--- config.mk ---
export PLATFORM = asap7
export DESIGN_NAME = baud_gen_frac
export DESIGN_NICKNAME = d
export VERILOG_FILES = /design/src/rtl/baud_gen_frac_pkg.sv /design/src/rtl/baud_gen_frac_mod_counter.sv /design/src/rtl/baud_gen_frac.sv
export SDC_FILE = /design/constraint.sdc
export NUM_CORES = 1
export LEC_CHECK = 0
export BUFFER_PORTS_ARGS = -buffer_cell BUFx2_ASAP7_75t_R
export CAP_MARGIN = 15
export CELL_PAD_IN_SITES_DETAIL_PLACEMENT = 2
export CELL_PAD_IN_SITES_GLOBAL_PLACEMENT = 2
export CORE_UTILIZATION = 40
export CORNER = WC
export DETAILED_ROUTE_END_ITERATION = 8
export PLACE_DENSITY = 0.79
export SLEW_MARGIN = 20
export SYNTH_ARGS = -nofsm -noshare
export SYNTH_HDL_FRONTEND = slang
export SYNTH_SLANG_ARGS = --single-unit
--- constraint.sdc ---
# times in ps, capacitances in fF
create_clock -name clk -period 950 [get_ports clk]
set_clock_uncertainty 10 [all_clocks]
set_input_delay 190 -clock clk [delete_from_list [all_inputs] [get_ports clk]]
set_output_delay 190 -clock clk [all_outputs]
set_load 5 [all_outputs]
--- src/rtl/baud_gen_frac_pkg.sv ---
// Shared UART definitions: oversampling and divisor defaults plus a width helper.
// Also used by the UART TX/RX blocks.
package baud_gen_frac_pkg;

    localparam int UART_OSR     = 16;
    localparam int UART_DEF_INT = 16;

    // Counter width for a modulus; never narrower than one bit.
    function automatic int clog2_min1(input int value);
        return (value <= 2) ? 1 : $clog2(value);
    endfunction

endpackage

--- src/rtl/baud_gen_frac_mod_counter.sv ---
// Generic modulo counter: counts enabled cycles from 0 to MODULUS-1 and flags the wrap.
module mod_counter
    import baud_gen_frac_pkg::*;
#(
    parameter int MODULUS = 16,
    parameter int W       = clog2_min1(MODULUS)
) (
    input  logic         clk,
    input  logic         reset,
    input  logic         clr,
    input  logic         en,
    output logic [W-1:0] count,
    output logic         wrap
);

    localparam logic [W-1:0] LAST = W'(MODULUS - 1);

    logic [W-1:0] count_reg;

    assign count = count_reg;
    assign wrap  = en & ~clr & (count_reg == LAST);

    always_ff @(posedge clk or posedge reset) begin
        if (reset) begin
            count_reg <= '0;
        end else if (clr) begin
            count_reg <= '0;
        end else if (en) begin
            count_reg <= (count_reg == LAST) ? '0 : count_reg + 1'b1;
        end
    end

endmodule

--- src/rtl/baud_gen_frac.sv ---
// Fractional baud generator: oversample tick every div_int + div_frac/2^FRAC_W cycles on
// average, with mid-bit and end-of-bit pulses derived from the oversample count.
module baud_gen_frac
    import baud_gen_frac_pkg::*;
#(
    parameter int INT_W   = 16,
    parameter int FRAC_W  = 4,
    parameter int OSR     = UART_OSR,
    parameter int DEF_INT = UART_DEF_INT
) (
    input  logic              clk,
    input  logic              reset,
    input  logic              enable,
    input  logic              sync,
    input  logic [INT_W-1:0]  div_int,
    input  logic [FRAC_W-1:0] div_frac,
    output logic              os_tick,
    output logic              mid_tick,
    output logic              bit_tick,
    output logic              div_err
);

    localparam int OSC_W = clog2_min1(OSR);

    logic [INT_W-1:0]  cnt_reg;
    logic [INT_W-1:0]  sh_int_reg;
    logic [FRAC_W-1:0] acc_reg;
    logic [FRAC_W-1:0] sh_frac_reg;
    logic              ext_reg;

    logic [INT_W:0]    eff;
    logic [INT_W:0]    period_last;
    logic [FRAC_W:0]   acc_sum;
    logic [OSC_W-1:0]  osc;
    logic              osc_wrap;
    logic              restart;

    // Divisors below 2 cannot produce a one-cycle tick pulse, so clamp to 2.
    always_comb begin
        eff         = (sh_int_reg < INT_W'(2)) ? (INT_W+1)'(2) : {1'b0, sh_int_reg};
        period_last = eff + {{INT_W{1'b0}}, ext_reg} - (INT_W+1)'(1);
        acc_sum     = {1'b0, acc_reg} + {1'b0, sh_frac_reg};
    end

    assign restart  = enable & sync;
    assign os_tick  = enable & ~sync & ({1'b0, cnt_reg} == period_last);
    assign mid_tick = os_tick & (osc == OSC_W'(OSR / 2 - 1));
    assign bit_tick = osc_wrap;
    assign div_err  = (div_int < INT_W'(2));

    // Shadow divisors only change at period boundaries, so a live divisor
    // update never disturbs the period already in progress.
    always_ff @(posedge clk or posedge reset) begin
        if (reset) begin
            cnt_reg     <= '0;
            acc_reg     <= '0;
            ext_reg     <= 1'b0;
            sh_int_reg  <= INT_W'(DEF_INT);
            sh_frac_reg <= '0;
        end else if (restart) begin
            cnt_reg     <= '0;
            acc_reg     <= '0;
            ext_reg     <= 1'b0;
            sh_int_reg  <= div_int;
            sh_frac_reg <= div_frac;
        end else if (os_tick) begin
            cnt_reg     <= '0;
            acc_reg     <= acc_sum[FRAC_W-1:0];
            ext_reg     <= acc_sum[FRAC_W];
            sh_int_reg  <= div_int;
            sh_frac_reg <= div_frac;
        end else if (enable) begin
            cnt_reg     <= cnt_reg + 1'b1;
        end
    end

    mod_counter #(
        .MODULUS (OSR),
        .W       (OSC_W)
    ) u_osc (
        .clk   (clk),
        .reset (reset),
        .clr   (restart),
        .en    (os_tick),
        .count (osc),
        .wrap  (osc_wrap)
    );

endmodule
==> impl_results.md, run 1 <==
* Post-Synthesis Cells at roughly 320
* Clock share of power at 0.236
* Clk pin slew, worst setup/hold paths at 70 ps
* Crit Path Class: flip-flop to output pin
* TritonCTS buffer count at 5
* Wirelength, routed at 1.01 mm
* Final Max Tran Viols at 0
* Initial Util at 0.407
* Port bufs at 27
* Detailed Place HPWL at 731 um
* Yosys reg bits at 45
* Clk root buf: BUFx2
* Combinational power share at 0.340
* DR pass1 iterations at 4
* Max frequency at about 1.1 GHz
* Leakage at slightly above 0.5 uW
* Placed Cells at 460
* Vias in the first global route at 3175
* Slew HR at 0.322
* YS warnings at 1
* # setup viols final at 0
* Mapped Area at 45.4 sq um
* Avg Vias per Cell at between 6 and 7
* Critical Path Start Type: flip-flop
* Post-synthesis async set-or-reset flop share at 1.00
* Post-synthesis sequential area ratio at 0.376
* Commonest non-fill, non-tap cell in the layout: BUFx2
* IO Pins at 28
* Die W at roughly 13 um
* Dpl ws at 97.7 ps
* RD Place Congestion at 0.553
* Post-route ant nets at 0
* Core Region at 111 sq um
* Final cell count without fillers at 501
* CTS tree: built
* Final hold slack at 92.2 ps
* H-tree levels at 2
* Iteration-0 DRC Markers at 80
* Die H at 12.7 um
* Remaining global-route overflow at 0
* Wl on M2 at 427 um
* Average size of a mapped cell at ~0.14 sq um
* Max Cap Viol at 0
* Netlist cell types at 37
* M3 Wirelength at between 500 and 600 um
* Area growth syn-to-layout at 18.2%
* Final WS setup at 46.4 ps
* Net switching power at 34.3 uW
* Setup TNS at 0 ps
* Cts hold-fix bufs at 0
* Hold WC Path Type: flip-flop to flip-flop
* Most used DFF post-synth: DFFASRHQNx1
* CP Data Arrival Time at 704 ps
* Min Tclk post-route at 904 ps
* Crit share post-route at 0.951
* Int Power at 55.8 uW
* Max IR drop VDD at 0.725 mV
* WL/cell at around 2 um
* Vias at 3310
* M4 WL at 63 um
* Hold Vio Cnt, Final at 0
* DR DRC count at 0
* PD cells at 1690 nW/um^2
* CP Data Required Time at 750 ps
* Slew at the pin closest to its max-slew limit at roughly 220 ps
* Reg power frac at 0.425
* Most frequent cells in the layout: 64 x BUFx2, 45 x DFFASRHQNx1, 45 x TIEHIx1
* Clock Sinks at 45
* Die area at 160 sq um
* Worst skew pair latency at slightly below 90 ps
* Tot GR Track Use at 0.0744
* Global-route wire length before repair at 1.57 mm
* Standard-cell rows at 39
* CTS Buffer Depth at 2
* Antenna diodes at 0
* Status: finished, final reports clean
* Sw frac at 0.378
* Worst-path maximum fanout at 10
* Net count, final at 449
* Layout cell share with drive strength beyond 1 at 0.357
* Worst Setup End Kind: output pin
* RSZ-0062 raised after global routing: no
* Total power at just over 90 uW
* Largest net degree at the start of global routing at 32
## layer usage
metal  part of all wire  vias up  track usage
M1                    -     1277            -
M6                    0        0            0
M7                    0        -            0
M3                 0.50      125        0.150
M4                0.062       10       0.0204
M5                0.011        0       0.0134
M2                 0.42     1898        0.180
## logic make-up (layout without fill, tap and decap cells)
kind of cell | Yosys count | after routing | synth area share
xor+xnor | 19 | 19 | 0.0671
other cells | 1 | 45 | 0.000964
simple gates | 143 | 143 | 0.304
buf+inv | 47 | 102 | 0.0642
compound gates | 65 | 65 | 0.171
flops | 45 | 45 | 0.376
fa+ha+maj | 4 | 4 | 0.0164
## cell usage after synthesis, drive strengths merged, types with 3 or more instances
cell       count  area share
AO22           5       0.016
AND3          27       0.052
AO21           9       0.018
AND2          11       0.021
XNOR2         12       0.042
DFFASRHQN     45        0.38
INV           29       0.028
NOR3           3       0.011
OR2            7       0.013
XOR2           7       0.025
AND4           8       0.018
OR3           17       0.033
NOR2           4      0.0077
FA             3       0.013
AOI22          4       0.013
OA21          23       0.052
OA211          3      0.0077
NAND3          4       0.014
OR4            7       0.016
NAND2         42       0.081
AND5           5       0.017
OR5            8       0.021
OAI21         12       0.031
BUF           18       0.036
## worst max-delay path, cell delays in order, from the launching register on
cell and delay (ps):
DFFASRHQNx1 126, BUFx2 46, NAND3x1 25, OR5x1 101, AO21x1 55, NAND2x1 23, AND5x1 64, AND5x2 83
AND3x1 47, BUFx2 42
## through the flow
| stage | util | area [sq um] |
|---|---|---|
| after floorplan | - | 47.3 |
| after global placement | 0.452 | 50.4 |
| after detailed placement | 0.452 | 50.4 |
| after CTS | 0.464 | 51.7 |
| after global routing | 0.482 | 53.7 |
| final | 0.482 | 53.7 |
## layout make-up
cell class / count / area, sq um
Tap cell: 78 / 2.27
Fill cell: 732 / 57.8
Clock inverter: 2 / 0.175
Clock buffer: 6 / 0.437
Sequential cell: 45 / 17.1
Tie cell: 45 / 1.97
Multi-Input combinational cell: 231 / 25.5
Inverter: 29 / 1.28
Timing Repair Buffer: 65 / 4.93
## power by group through the flow
stage / registers (uW) / clock network (uW) / logic, uW
floorplan: 38.0 / 0 / 24.4
global placement: 41.3 / 0 / 23.7
detailed placement: 41.4 / 0 / 24.0
CTS: 39.6 / 21.8 / 26.1
global route: 38.8 / 22.9 / 32.4
finish: 38.5 / 21.4 / 30.7
## repair_timing
action                                  4_1_cts  5_1_grt
gates resized for setup                       0        1
setup buffers                                 8       25
endpoints found under the setup margin        2        2
pin swaps                                     0        1
cloned                                        0        0
endpoints found under the hold margin         0        0
## path summary, 6_finish.rpt
kind                             endpoint  cells past startpoint            from  slack, ps
setup reg to reg           sh_int_reg[11]                     10   sh_int_reg[9]        185
setup / recovery                 bit_tick                      9   sh_int_reg[9]         46
max in group asynchronous   sh_int_reg[4]                      3           reset        608
min in group asynchronous  sh_frac_reg[1]                      2           reset        102
hold reg to reg            sh_frac_reg[3]                      2  sh_frac_reg[3]         92
hold / removal             sh_frac_reg[3]                      2  sh_frac_reg[3]         92
(Power assumes the default switching activity.)
==> run 2: changes to the inputs <==
Settings changed: PLACE_DENSITY 0.79 to not set, PLACE_DENSITY_LB_ADDON set to 0.1.
==> impl_results.md, run 2 (synthesized netlist as in run 1, its figures left out) <==
* Slew HR at 0.443 (was 0.322)
* Max Cap Viol at 0 (unchanged)
* WL/cell at 1.99 um (was 2.02 um)
* Crit share post-route at 0.954 (was 0.951)
* Hold WC Path Type: flip-flop to flip-flop (unchanged)
* CTS Buffer Depth at 2 (unchanged)
* R2R cell count at 10 (unchanged)
* Clk pin slew, worst setup/hold paths at 68 ps (was 70 ps)
* Total power at 90.4 uW (was 90.6 uW)
* Reg2reg end: sh_int_reg[4] (was sh_int_reg[11])
* Crit-path slowest cell: DFFASRHQNx1 (unchanged)
* Avg Vias per Cell at 6.67 (was 6.61)
* Hold depth at 2 (unchanged)
* RD Place Congestion at 0.536 (was 0.553)
* Worst-path maximum fanout at 10 (unchanged)
* Vias at 3328 (was 3310)
* Standard-cell rows at 39 (unchanged)
* Remaining global-route overflow at 0 (unchanged)
* DR DRC count at 0 (unchanged)
* Core Region at 111 sq um (unchanged)
* Tot GR Track Use at 0.0745 (was 0.0744)
* Setup TNS at 0 ps (unchanged)
* Iteration-0 DRC Markers at 74 (was 80)
* Die W at 12.7 um (unchanged)
* # setup viols final at 0 (unchanged)
* Detailed Place HPWL at 736 um (was 731 um)
* M4 WL at 53 um (was 63 um)
* Critical Path Start Type: flip-flop (unchanged)
* Slew at the pin closest to its max-slew limit at 178 ps (was 217 ps)
* DR pass1 iterations at 4 (unchanged)
* Clk root buf: BUFx2 (unchanged)
* Sequential cell area at 17.1 sq um (unchanged)
* Max frequency at 1.10 GHz (was 1.11 GHz)
* Final Max Tran Viols at 0 (unchanged)
* Final hold slack at 93.1 ps (was 92.2 ps)
* Worst r2r src: sh_int_reg[6] (was sh_int_reg[9])
* Crit Path Class: flip-flop to output pin (unchanged)
* Post-route ant nets at 0 (unchanged)
* Slowest Stage Delay on Critical Path at 128 ps (was 126 ps)
* Vias in the first global route at 3227 (was 3175)
* Status: finished, final reports clean (unchanged)
* Largest net degree at the start of global routing at 33 (was 32)
* Hold Vio Cnt, Final at 0 (unchanged)
* Die H at 12.7 um (unchanged)
* CTS tree: built (unchanged)
* Hold Path Origin: sh_frac_reg[3] (unchanged)
* Initial Util at 0.407 (unchanged)
* Most frequent cells in the layout: 62 x BUFx2, 45 x DFFASRHQNx1, 45 x TIEHIx1 (was 64 x BUFx2, 45 x DFFASRHQNx1, 45 x TIEHIx1)
* Port bufs at 27 (unchanged)
* Net count, final at 447 (was 449)
* IO Pins at 28 (unchanged)
* Critical path, cell by cell: BUFx3 > AND3x1 > NAND2x1 > OR4x1 > NAND2x1 > AND5x1 > AND5x2 > AND3x1 > BUFx2 (was BUFx2 > NAND3x1 > OR5x1 > AO21x1 > NAND2x1 > AND5x1 > AND5x2 > AND3x1 > BUFx2)
* Fin util at 0.479 (was 0.482)
* Worst Hold Path EP: sh_frac_reg[3] (unchanged)
* PD cells at 1690 nW/um^2 (about the same)
* H-tree levels at 2 (unchanged)
* Global-route wire length before repair at 1.58 mm (was 1.57 mm)
* Max IR drop VDD at 0.620 mV (was 0.725 mV)
* RSZ-0062 raised after global routing: no (unchanged)
* Antenna diodes at 0 (unchanged)
* Wirelength, routed at 995 um (was 1.01 mm)
* Leakage at 0.507 uW (was 0.514 uW)
* Commonest non-fill, non-tap cell in the layout: BUFx2 (unchanged)
* Wl on M2 at 426 um (was 427 um)
* Footprint of the multi-input gates at 25.5 sq um (unchanged)
* TritonCTS buffer count at 5 (unchanged)
* M3 Wirelength at 504 um (was 511 um)
* Clock Sinks at 45 (unchanged)
* Worst Setup End Kind: output pin (unchanged)
* Fillers at 763 (was 732)
* R2R Setup Slk at 203 ps (was 185 ps)
* CP Data Arrival Time at 706 ps (was 704 ps)
* Die area at 160 sq um (unchanged)
* Area growth syn-to-layout at 17.7% (was 18.2%)
* Layout cell share with drive strength beyond 1 at 0.354 (was 0.357)
* CP Data Required Time at 750 ps (about the same)
* Min Tclk post-route at 906 ps (was 904 ps)
* Worst skew pair latency at 87 ps (about the same)
run 2: cell count changes in the layout (fill, tap and decap cells not counted):
cell and delta:
BUFx6f -1, BUFx5 -1, BUFx3 +2, BUFx2 -2
run 2: cell type report:
cell class / count / area share
Clock inverter: 2 / 0.00327
Inverter: 29 / 0.0240
Tap cell: 78 / 0.0426
Timing Repair Buffer: 63 / 0.0879
Multi-Input combinational cell: 231 / 0.478
Sequential cell: 45 / 0.319
Clock buffer: 6 / 0.00819
Tie cell: 45 / 0.0368
run 2: stage by stage:
stage / setup slack, ps / cell area [sq um] / cells
finish: 43.6 / 53.4 / 499
global route: 14.2 / 53.4 / 499
CTS: 5.01 / 51.4 / 474
global placement: 109 / 50.3 / 460
floorplan: 151 / 47.3 / 368
detailed placement: 94.8 / 50.3 / 460
run 2: worst max path at each step:
| stage | start | endpoint | slack, ps | depth (start not counted) |
|---|---|---|---|---|
| 2_1_floorplan | sh_int_reg[7] | bit_tick | 151 | 9 |
| 3_3_place_gp | sh_int_reg[2] | mid_tick | 109 | 8 |
| 3_5_place_dp | sh_int_reg[2] | mid_tick | 95 | 8 |
| 4_1_cts | sh_int_reg[7] | mid_tick | 5 | 8 |
| 5_1_grt | sh_int_reg[6] | mid_tick | 14 | 9 |
| 6_report | sh_int_reg[6] | mid_tick | 44 | 9 |
run 2: worst max-delay path: cells and delay by family (launching register included):
kind | cells | cell delay (ps)
AND/OR/NAND/NOR | 7 | 399
flip-flops | 1 | 128
buffers and inverters | 2 | 90
run 2: timing repair:
action | in CTS | in global routing
endpoints found under the setup margin | 2 | 2
setup buffers | 6 | 25
gates resized for setup | 0 | 1
hold buffers | 0 | 0
run 2: where the power goes:
part / total (uW) / internal, uW / switching, uW
sequential: 38.7 / 34.3 / 4.31
clock: 21.3 / 6.06 / 15.3
combinational: 30.3 / 15.4 / 14.6
run 2: routing by layer:
layer / up-vias / track usage / part of all wire
M7: - / 0 / 0
M6: 0 / 0 / 0
M5: 0 / 0.0132 / 0.010
M4: 13 / 0.0184 / 0.053
M3: 114 / 0.155 / 0.51
M2: 1928 / 0.176 / 0.43
M1: 1273 / - / -
==> run 3: changes to the inputs <==
Settings changed: CELL_PAD_IN_SITES_DETAIL_PLACEMENT 2 to 0, CELL_PAD_IN_SITES_GLOBAL_PLACEMENT 2 to 1.
==> impl_results.md, run 3 (synthesized netlist as in run 1, its figures left out) <==
* Port bufs at 27 (unchanged)
* Int Power at 56.1 uW (was 55.7 uW)
* TritonCTS buffer count at 5 (unchanged)
* CP Data Arrival Time at 695 ps (was 706 ps)
* Net count, final at 452 (was 447)
* Reg2reg end: sh_int_reg[0] (was sh_int_reg[4])
* Worst Hold Path EP: sh_frac_reg[3] (unchanged)
* Layout cell share with drive strength beyond 1 at 0.362 (was 0.354)
* Antenna diodes at 0 (unchanged)
* Wirelength, routed at 864 um (was 995 um)
* Status: finished, final reports clean (unchanged)
* Critical Path Start Type: flip-flop (unchanged)
* Leakage at 0.512 uW (was 0.507 uW)
* Die W at 12.7 um (unchanged)
* IO Pins at 28 (unchanged)
* Detailed Place HPWL at 646 um (was 736 um)
* RD Place Congestion at 0.550 (was 0.536)
* RSZ-0062 raised after global routing: no (unchanged)
* Area growth syn-to-layout at 18.5% (was 17.7%)
* Crit share post-route at 0.942 (was 0.954)
* Initial Util at 0.407 (unchanged)
* Worst skew pair latency at 86 ps (was 87 ps)
* Combinational power share at 0.341 (was 0.336)
* Avg Vias per Cell at 6.45 (was 6.67)
* Standard-cell rows at 39 (unchanged)
* Sw frac at 0.369 (was 0.378)
* Tot GR Track Use at 0.0669 (was 0.0745)
* Commonest non-fill, non-tap cell in the layout: BUFx2 (unchanged)
* Setup TNS at 0 ps (unchanged)
* M3 Wirelength at 405 um (was 504 um)
* Clock Sinks at 45 (unchanged)
* Slew HR at 0.337 (was 0.443)
* Clk pin slew, worst setup/hold paths at 68 ps (about the same)
* DR DRC count at 0 (unchanged)
* # setup viols final at 0 (unchanged)
* Hold depth at 2 (unchanged)
* Cts hold-fix bufs at 0 (unchanged)
* Vias in the first global route at 2910 (was 3227)
* Hold Vio Cnt, Final at 0 (unchanged)
* Max Cap Viol at 0 (unchanged)
* Die area at 160 sq um (unchanged)
* Global-route wire length before repair at 1.42 mm (was 1.58 mm)
* Worst Setup End Kind: output pin (unchanged)
* Remaining global-route overflow at 0 (unchanged)
* Core Region at 111 sq um (unchanged)
* Worst r2r src: sh_int_reg[6] (unchanged)
* Max frequency at 1.12 GHz (was 1.10 GHz)
* Net switching power at 33.2 uW (was 34.2 uW)
* Post-route ant nets at 0 (unchanged)
* Fin util at 0.483 (was 0.479)
* M4 WL at 51 um (was 53 um)
* R2R cell count at 10 (unchanged)
* Clk root buf: BUFx2 (unchanged)
* Fillers at 625 (was 763)
* Clock share of power at 0.232 (was 0.236)
* DR pass1 iterations at 3 (was 4)
* Iteration-0 DRC Markers at 95 (was 74)
* Die H at 12.7 um (unchanged)
* Reg power frac at 0.427 (was 0.428)
* Crit Path Class: flip-flop to output pin (unchanged)
* WL/cell at 1.71 um (was 1.99 um)
* Max IR drop VDD at 0.620 mV (about the same)
* Worst-path maximum fanout at 10 (unchanged)
* CP Data Required Time at 750 ps (about the same)
* Vias at 3253 (was 3328)
* Min Tclk post-route at 895 ps (was 906 ps)
* Wl on M2 at 394 um (was 426 um)
* Largest net degree at the start of global routing at 33 (unchanged)
* PD cells at 1670 nW/um^2 (was 1690 nW/um^2)
* R2R Setup Slk at 188 ps (was 203 ps)
* Hold WC Path Type: flip-flop to flip-flop (unchanged)
* Final Max Tran Viols at 0 (unchanged)
* H-tree levels at 2 (unchanged)
* Slew at the pin closest to its max-slew limit at 212 ps (was 178 ps)
* CTS Buffer Depth at 2 (unchanged)
* Most frequent cells in the layout: 68 x BUFx2, 45 x DFFASRHQNx1, 45 x TIEHIx1 (was 62 x BUFx2, 45 x DFFASRHQNx1, 45 x TIEHIx1)
* CTS tree: built (unchanged)
* Hold Path Origin: sh_frac_reg[3] (unchanged)
## run 3: metal layers
metal / vias up / track usage / part of all wire
M7: - / 0 / 0
M6: 0 / 0 / 0
M5: 0 / 0.0139 / 0.014
M4: 12 / 0.0191 / 0.059
M3: 99 / 0.124 / 0.47
M2: 1859 / 0.171 / 0.46
M1: 1283 / - / -
## run 3: final cells by class
class,instances,area (sq um),area share
clock buffer,6,0.437,0.00813
multi-input combinational,231,25.5,0.475
tap,78,2.27,0.0423
sequential,45,17.1,0.317
tie,45,1.97,0.0366
timing repair buffer,68,5.04,0.0938
clock inverter,2,0.175,0.00325
inverter,29,1.28,0.0239
## run 3: power by group through the flow
stage	combinational [uW]	sequential (uW)	clock, uW
2_1_floorplan	24.4	38.0	0
3_3_place_gp	23.5	41.4	0
3_5_place_dp	23.5	41.5	0
4_1_cts	25.5	39.7	21.6
5_1_grt	32.3	38.7	23.0
6_report	30.7	38.4	20.8
## run 3: worst max path at each step
stage | from | endpoint | slack [ps] | cells after the start
floorplan | sh_int_reg[7] | bit_tick | 151 | 9
global placement | sh_int_reg[2] | bit_tick | 109 | 8
detailed placement | sh_int_reg[2] | mid_tick | 96 | 8
CTS | sh_int_reg[7] | mid_tick | 7 | 8
global route | sh_int_reg[15] | mid_tick | 25 | 8
finish | sh_int_reg[14] | mid_tick | 55 | 9
## run 3: timing repair
item | CTS | global route
endpoints found under the setup margin | 2 | 2
setup buffers | 8 | 28
resized for setup | 0 | 1
## run 3: worst max-delay path: stages, from the launching register on
cell	delay, ps
DFFASRHQNx1	118
BUFx2	54
NAND3x1	17
OR5x1	104
AO21x1	54
NAND2x1	23
AND5x1	65
AND5x2	82
AND3x1	46
BUFx2	42
## run 3: per-stage QoR
stage	area, sq um	worst slack [ps]	power (uW)	hold slack [ps]	instances
finish	53.8	55.3	89.8	90.7	504
global route	53.8	24.7	94.0	94.7	504
CTS	51.5	7.00	86.8	91.3	476
detailed placement	50.3	95.6	65.0	92.7	460
global placement	50.3	109	64.9	93.5	460
floorplan	47.3	151	62.4	90.1	368
